[src/rtl/dmem_initiator_pkg.sv]
// -----------------------------------------------------------------------------
// dmem_initiator_pkg
// Shared definitions for the data-memory load/store initiator:
//   - FSM state encoding
//   - RV32I load/store funct3 codes
//   - size field values of the memory sign_mask ({signed, size[2:0]})
// -----------------------------------------------------------------------------
package dmem_initiator_pkg;

    typedef enum logic [2:0] {
        IDLE      = 3'd0,
        ISSUE     = 3'd1,
        WAIT_ACK  = 3'd2,
        WAIT_DONE = 3'd3,
        RESP      = 3'd4
    } state_e;

    // Load funct3 codes
    localparam logic [2:0] F3_LB  = 3'b000;
    localparam logic [2:0] F3_LH  = 3'b001;
    localparam logic [2:0] F3_LW  = 3'b010;
    localparam logic [2:0] F3_LBU = 3'b100;
    localparam logic [2:0] F3_LHU = 3'b101;

    // Store funct3 codes
    localparam logic [2:0] F3_SB  = 3'b000;
    localparam logic [2:0] F3_SH  = 3'b001;
    localparam logic [2:0] F3_SW  = 3'b010;

    // Size field of sign_mask (thermometer style: one bit per byte lane pair)
    localparam logic [2:0] SIZE_NONE = 3'b000;
    localparam logic [2:0] SIZE_BYTE = 3'b001;
    localparam logic [2:0] SIZE_HALF = 3'b011;
    localparam logic [2:0] SIZE_WORD = 3'b111;

    // Alignment rule for a given access size and the two low address bits.
    function automatic logic is_misaligned(input logic [2:0] size, input logic [1:0] addr_lo);
        logic mis;
        case (size)
            SIZE_HALF: mis = addr_lo[0];
            SIZE_WORD: mis = (addr_lo != 2'b00);
            default:   mis = 1'b0;
        endcase
        return mis;
    endfunction

endpackage

[src/rtl/dmem_req_decode.sv]
// -----------------------------------------------------------------------------
// dmem_req_decode
// Purely combinational decode of one load/store request.
//   we          in  1   1 = store, 0 = load
//   funct3      in  3   RV32I load/store funct3
//   addr_lo     in  2   low byte-address bits
//   sign_mask   out 4   {signed, size[2:0]}; signed only for LB/LH
//   illegal     out 1   funct3 not a legal load/store for this direction
//   misaligned  out 1   half on odd address or word not on a 4-byte boundary
// -----------------------------------------------------------------------------
module dmem_req_decode
    import dmem_initiator_pkg::*;
(
    input  logic       we,
    input  logic [2:0] funct3,
    input  logic [1:0] addr_lo,
    output logic [3:0] sign_mask,
    output logic       illegal,
    output logic       misaligned
);

    logic [2:0] size_s;
    logic       signed_s;

    // funct3 -> access size, signedness and legality
    always_comb begin
        size_s   = SIZE_NONE;
        signed_s = 1'b0;
        illegal  = 1'b0;
        if (we) begin
            // stores never request sign extension
            case (funct3)
                F3_SB:   size_s = SIZE_BYTE;
                F3_SH:   size_s = SIZE_HALF;
                F3_SW:   size_s = SIZE_WORD;
                default: illegal = 1'b1;
            endcase
        end else begin
            case (funct3)
                F3_LB: begin
                    size_s   = SIZE_BYTE;
                    signed_s = 1'b1;
                end
                F3_LH: begin
                    size_s   = SIZE_HALF;
                    signed_s = 1'b1;
                end
                F3_LW:   size_s = SIZE_WORD;
                F3_LBU:  size_s = SIZE_BYTE;
                F3_LHU:  size_s = SIZE_HALF;
                default: illegal = 1'b1;
            endcase
        end
    end

    // assemble mask and alignment flag
    always_comb begin
        sign_mask  = {signed_s, size_s};
        misaligned = is_misaligned(size_s, addr_lo);
    end

endmodule

[src/rtl/dmem_initiator.sv]
// -----------------------------------------------------------------------------
// dmem_initiator
// CPU-side load/store initiator for a stall-handshaked data memory. One request
// is accepted at a time, a single-cycle memread/memwrite strobe is issued, the
// memory's clk_stall rise and fall are tracked, and a one-cycle response pulse
// carries the load data or an error (illegal, misaligned, timeout).
//
// Ports
//   clk, reset                     clock, asynchronous active-high reset
//   req_valid/req_ready            request handshake (ready only in IDLE)
//   req_we, req_funct3             store flag and RV32I funct3
//   req_addr, req_wdata            byte address and right-aligned store data
//   rsp_valid, rsp_rdata, rsp_err  one-cycle response; rdata is 0 for stores/errors
//   mem_addr, mem_write_data       latched request towards the memory
//   mem_memwrite, mem_memread      single-cycle strobes
//   mem_sign_mask                  {signed, size[2:0]}
//   mem_read_data, mem_clk_stall   memory return data and busy flag
// -----------------------------------------------------------------------------
module dmem_initiator
    import dmem_initiator_pkg::*;
#(
    parameter int TIMEOUT_CYCLES = 16,
    parameter int CNT_W          = 8
) (
    input  logic        clk,
    input  logic        reset,
    input  logic        req_valid,
    output logic        req_ready,
    input  logic        req_we,
    input  logic [2:0]  req_funct3,
    input  logic [31:0] req_addr,
    input  logic [31:0] req_wdata,
    output logic        rsp_valid,
    output logic [31:0] rsp_rdata,
    output logic        rsp_err,
    output logic [31:0] mem_addr,
    output logic [31:0] mem_write_data,
    output logic        mem_memwrite,
    output logic        mem_memread,
    output logic [3:0]  mem_sign_mask,
    input  logic [31:0] mem_read_data,
    input  logic        mem_clk_stall
);

    state_e      state_r, next_state_s;
    logic [CNT_W-1:0] cnt_r;
    logic        cnt_clr_s, cnt_inc_s, err_s;
    logic        timeout_s;
    logic        we_r;
    logic        req_ready_r, rsp_valid_r, rsp_err_r;
    logic [31:0] rsp_rdata_r, mem_addr_r, mem_write_data_r;
    logic [3:0]  mem_sign_mask_r;

    logic [3:0]  dec_mask_s;
    logic        dec_illegal_s, dec_misaligned_s;

    dmem_req_decode u_decode (
        .we         (req_we),
        .funct3     (req_funct3),
        .addr_lo    (req_addr[1:0]),
        .sign_mask  (dec_mask_s),
        .illegal    (dec_illegal_s),
        .misaligned (dec_misaligned_s)
    );

    // The counter "reaches" the limit on the edge where it would step to it.
    assign timeout_s = (cnt_r == CNT_W'(TIMEOUT_CYCLES - 1));

    // State register
    always_ff @(posedge clk or posedge reset) begin
        if (reset) begin
            state_r <= IDLE;
        end else begin
            state_r <= next_state_s;
        end
    end

    // Next-state, counter control and error decision
    always_comb begin
        next_state_s = state_r;
        cnt_clr_s    = 1'b0;
        cnt_inc_s    = 1'b0;
        err_s        = 1'b0;
        case (state_r)
            IDLE: begin
                if (req_valid) begin
                    if (dec_illegal_s || dec_misaligned_s) begin
                        // rejected before the memory is ever touched
                        next_state_s = RESP;
                        err_s        = 1'b1;
                    end else begin
                        next_state_s = ISSUE;
                    end
                end else begin
                    next_state_s = IDLE;
                end
            end
            ISSUE: begin
                // a stall here is left over from an aborted transaction
                if (mem_clk_stall) begin
                    if (timeout_s) begin
                        next_state_s = RESP;
                        err_s        = 1'b1;
                    end else begin
                        cnt_inc_s = 1'b1;
                    end
                end else begin
                    next_state_s = WAIT_ACK;
                    cnt_clr_s    = 1'b1;
                end
            end
            WAIT_ACK: begin
                if (mem_clk_stall) begin
                    next_state_s = WAIT_DONE;
                    cnt_clr_s    = 1'b1;
                end else if (timeout_s) begin
                    next_state_s = RESP;
                    err_s        = 1'b1;
                end else begin
                    cnt_inc_s = 1'b1;
                end
            end
            WAIT_DONE: begin
                if (!mem_clk_stall) begin
                    next_state_s = RESP;
                end else if (timeout_s) begin
                    next_state_s = RESP;
                    err_s        = 1'b1;
                end else begin
                    cnt_inc_s = 1'b1;
                end
            end
            RESP: begin
                next_state_s = IDLE;
                cnt_clr_s    = 1'b1;
            end
            default: begin
                next_state_s = IDLE;
                cnt_clr_s    = 1'b1;
            end
        endcase
    end

    // Strobes: the memory samples them on the edge closing the ISSUE cycle, so
    // they are decoded from the state register and gated by the live stall.
    // ISSUE is always left after a strobe, so two consecutive strobes cannot occur.
    always_comb begin
        mem_memread  = 1'b0;
        mem_memwrite = 1'b0;
        if ((state_r == ISSUE) && !mem_clk_stall) begin
            mem_memwrite = we_r;
            mem_memread  = ~we_r;
        end else begin
            mem_memwrite = 1'b0;
            mem_memread  = 1'b0;
        end
    end

    // Wait-state timeout counter
    always_ff @(posedge clk or posedge reset) begin
        if (reset) begin
            cnt_r <= '0;
        end else if (cnt_clr_s) begin
            cnt_r <= '0;
        end else if (cnt_inc_s) begin
            cnt_r <= cnt_r + CNT_W'(1);
        end else begin
            cnt_r <= cnt_r;
        end
    end

    // Request latch towards the memory; held until the next accept
    always_ff @(posedge clk or posedge reset) begin
        if (reset) begin
            mem_addr_r       <= 32'h0000_0000;
            mem_write_data_r <= 32'h0000_0000;
            mem_sign_mask_r  <= 4'b0000;
            we_r             <= 1'b0;
        end else if ((state_r == IDLE) && req_valid) begin
            mem_addr_r       <= req_addr;
            mem_write_data_r <= req_wdata;
            mem_sign_mask_r  <= dec_mask_s;
            we_r             <= req_we;
        end
    end

    // Response and ready registers; rdata only changes on entry to RESP
    always_ff @(posedge clk or posedge reset) begin
        if (reset) begin
            req_ready_r <= 1'b1;
            rsp_valid_r <= 1'b0;
            rsp_err_r   <= 1'b0;
            rsp_rdata_r <= 32'h0000_0000;
        end else begin
            req_ready_r <= (next_state_s == IDLE);
            rsp_valid_r <= (next_state_s == RESP);
            rsp_err_r   <= (next_state_s == RESP) && err_s;
            if (next_state_s == RESP) begin
                rsp_rdata_r <= (err_s || we_r) ? 32'h0000_0000 : mem_read_data;
            end
        end
    end

    assign req_ready      = req_ready_r;
    assign rsp_valid      = rsp_valid_r;
    assign rsp_err        = rsp_err_r;
    assign rsp_rdata      = rsp_rdata_r;
    assign mem_addr       = mem_addr_r;
    assign mem_write_data = mem_write_data_r;
    assign mem_sign_mask  = mem_sign_mask_r;

endmodule

[config.mk]
export PLATFORM = asap7
export DESIGN_NAME = dmem_initiator
export DESIGN_NICKNAME = d
export VERILOG_FILES = /design/src/rtl/dmem_initiator_pkg.sv /design/src/rtl/dmem_req_decode.sv /design/src/rtl/dmem_initiator.sv
export SDC_FILE = /design/constraint.sdc
export NUM_CORES = 1
export LEC_CHECK = 0
export ABC_AREA = 1
export BUFFER_PORTS_ARGS = -buffer_cell BUFx2_ASAP7_75t_R
export CORE_MARGIN = 0.75
export CORE_UTILIZATION = 35
export CORNER = TC
export CTS_CLUSTER_SIZE = 12
export DETAILED_ROUTE_END_ITERATION = 8
export SYNTH_ARGS = -nofsm -noshare
export SYNTH_HDL_FRONTEND = slang
export SYNTH_SLANG_ARGS = --single-unit
[constraint.sdc]
# times in ps, capacitances in fF
create_clock -name clk -period 510 [get_ports clk]
set_clock_uncertainty 15 [all_clocks]
set_input_delay 25.5 -clock clk [delete_from_list [all_inputs] [get_ports clk]]
set_output_delay 25.5 -clock clk [all_outputs]
set_load 1 [all_outputs]
==> results.ini <==
[worst_setup_path]
rr_worst_depth = 6
critPathKind = register to register
worst_path_largest_cell_delay_ps = 101
cp.required_ps = 572
critPathMaxFanout = 62
worstSetupStartpoint = state_r[0]
r2r-start = state_r[0]
endpoint_kind = register
slowest_stage = BUFx3
cp.arrival_ps = 473
cp-start-kind = register
worstPathCellList = NAND2x1 > NOR2x2 > BUFx3 > NOR2x1 > AO21x1 > BUFx2

[power_and_ir_drop]
powerDensity_nw_per_um2 = 10620
ir_drop_mv = 2.931
leakagePower_nw = 102.8

[logic_synthesis]
synth_cell_types = 27
synthXorXnorAreaFrac = 0.005870
synth_compound_area_frac = 0.1544
netlist_area_um2 = 81.97
synth_adder_area_share = 0
syn_area_per_cell_um2 = 0.1428
yosys.area_share.simple = 0.2033
syn_inst = 574
synth_comb_area_leader = simple AND/OR/NAND/NOR gates
synth_warnings = 1
ys_ff_latch = 114
ys_seq_area_frac = 0.5272

[worst_hold_path]
min-delay-path-class = input port to asynchronous set/reset pin

[clocking]
clock-sinks = 114
clk_latency_ps = 83
cts.clk_slew.worst_paths_ps = 15
cts_max_path_buffers = 2
cts_tree = built
cts-htree-levels = 4
root_buffer = BUFx4
cts-buffers-inserted = 17
postCtsSetupBuffers = 0

[route]
postRouteAntennaNets = 0
wl_per_cell_um = 1.469
vias_per_cell = 5.335
dr_wl_m3_um = 1052
drt_iter0_markers = 129
firstDrtPassIters = 4
vias = 7570
drc = 0
wl_m4_um = 199
wl_um = 2085
m2Wirelength_um = 761

[timing]
setup_ws_ps = 99.29
clock.fmax_ghz = 2.435
worstMarginPinSlew_ps = 271.4
hold_violations = 0
rsz0062_at_grt = no
finalCriticalPeriod_ps = 410.7
maxSlewHeadroom = 0.1519
fin_setup_tns_ps = 0
period_share = 0.8053
finalMaxSlewViolations = 0
finalSetupViolCount = 0

[global_routing]
grt-busiest-layer = M2
grt_util_m4 = 0.03893
grt_pass1_vias = 6537
grt_pass1_wl_um = 3030
gr-usage-m3 = 0.1597
grtUsagem2 = 0.1818
grt_max_degree = 77
grt_use_total = 0.08249
grt_overflow = 0

[place]
dp_slack_ps = 130.0
place.gp.congestion = 0.5313
io_buffers = 208
dpl.hpwl_um = 1244

[floorplanning]
die_area_um2 = 282.3
start_util = 0.3547
die_h_um = 16.80
core-area_um2 = 231.1
die_x_um = 16.80
io_pins = 209
num_rows = 56

[status]
status = completed

[final_layout]
syn_to_final_growth_pct = 68.69
nFillCells = 1146
nets = 1398
layout.cells.most_common = BUFx2
final_cell_mix = BUFx2 (611), INVx1 (145), DFFASRHQNx1 (114), TIEHIx1 (114), NOR2x1 (76)
drive_gt1_frac = 0.5126
diodes = 0

[job]
cap_violations = 0

[per-layer routing]
layer / up-vias / part of all wire
M7: - / 0
M6: 0 / 0
M5: 0 / 0.035
M4: 132 / 0.095
M3: 411 / 0.50
M2: 3975 / 0.36
M1: 3052 / -
[synthesized netlist by cell type]
library cell  number  area share
INVx1            146       0.078
AND2x4             1      0.0018
XOR2x2             3      0.0059
INVx2              2      0.0014
NAND2x2            2      0.0036
BUFx6f             4      0.0071
BUFx4f             1      0.0014
OR2x2              2      0.0021
BUFx2             20       0.018
OA21x2             3      0.0037
INVx3              1     0.00089
NAND3x1           37       0.072
NAND2x1           23       0.025
AOI21x1            7       0.010
AO21x1            69       0.074
TIEHIx1            1     0.00053
OAI21x1           46       0.065
AO22x1             1      0.0016
OR3x1              1      0.0011
OR4x1              1      0.0012
AND3x1             2      0.0021
NOR2x1            76       0.081
NOR2x2             4      0.0071
DFFASRHQNx1      114        0.53
BUFx3              2      0.0021
AND2x2             4      0.0043
NOR3x1             1      0.0020
[worst max-delay path, delay by kind of cell (launching register included)]
kind                   cells  cell delay, ps
AOI/OAI and AO/OA          1              28
buffers and inverters      2             121
DFF                        1              78
and+or+nand+nor            3             128
[cell type report]
| class | instances | area (um^2) | share of cell area |
|---|---|---|---|
| repair buffers | 615 | 44.96 | 0.3252 |
| clock buffers | 20 | 3.849 | 0.02784 |
| flip-flops and latches | 114 | 43.22 | 0.3125 |
| well taps | 112 | 3.266 | 0.02362 |
| clock inverters | 12 | 1.589 | 0.01149 |
| tie cells | 114 | 4.986 | 0.03606 |
| multi-input cells | 283 | 29.80 | 0.2155 |
| inverters | 149 | 6.605 | 0.04776 |
[path summary, 6_finish.rpt]
| kind | end | slack (ps) |
|---|---|---|
| max | mem_write_data[26] | 99 |
| max in group asynchronous | req_ready | 347 |
| min in group clk | state_r[0] | 4 |
| min | rsp_rdata[18] | 0.9 |
| max reg2reg | mem_write_data[26] | 99 |
| min reg2reg | cnt_r[3] | 45 |
[through the flow]
step | power [mW] | utilization | hold WS (ps) | cell area (um^2) | cells
floorplan | 0.8562 | - | 14.79 | 86.91 | 687
global placement | 1.008 | 0.4481 | 32.70 | 103.5 | 985
finish | 1.468 | 0.5984 | 0.8505 | 138.3 | 1419
detailed placement | 1.011 | 0.4481 | 32.84 | 103.5 | 985
CTS | 1.391 | 0.5360 | -53.89 | 123.8 | 1221
global route | 1.528 | 0.5984 | 2.065 | 138.3 | 1419
[timing repair]
| item | CTS | global route |
|---|---|---|
| hold endpoints to repair | 181 | 152 |
| gates resized for setup | 0 | 0 |
| hold buffers | 204 | 198 |
[power breakdown]
part,total (mW),internal (mW),switching [mW]
Clock,0.297,0.168,0.128
Sequential,0.467,0.390,0.0770
Combinational,0.705,0.374,0.330
[flip-flops by register name, summed over array words and instances, names as in the netlist]
name / flops
cnt_r: 8
mem_addr: 32
mem_sign_mask: 4
mem_write_data: 32
req_ready: 1
rsp_err: 1
rsp_rdata: 32
rsp_valid: 1
state_r: 2
we_r: 1
[kinds of logic after synthesis]
logic type / count (synthesis)
AO/OA/AOI/OAI: 126
buffers and inverters: 176
AND/OR/NAND/NOR: 154
flip-flops: 114
XOR/XNOR: 3
other: 1
(Power assumes the default switching activity.)
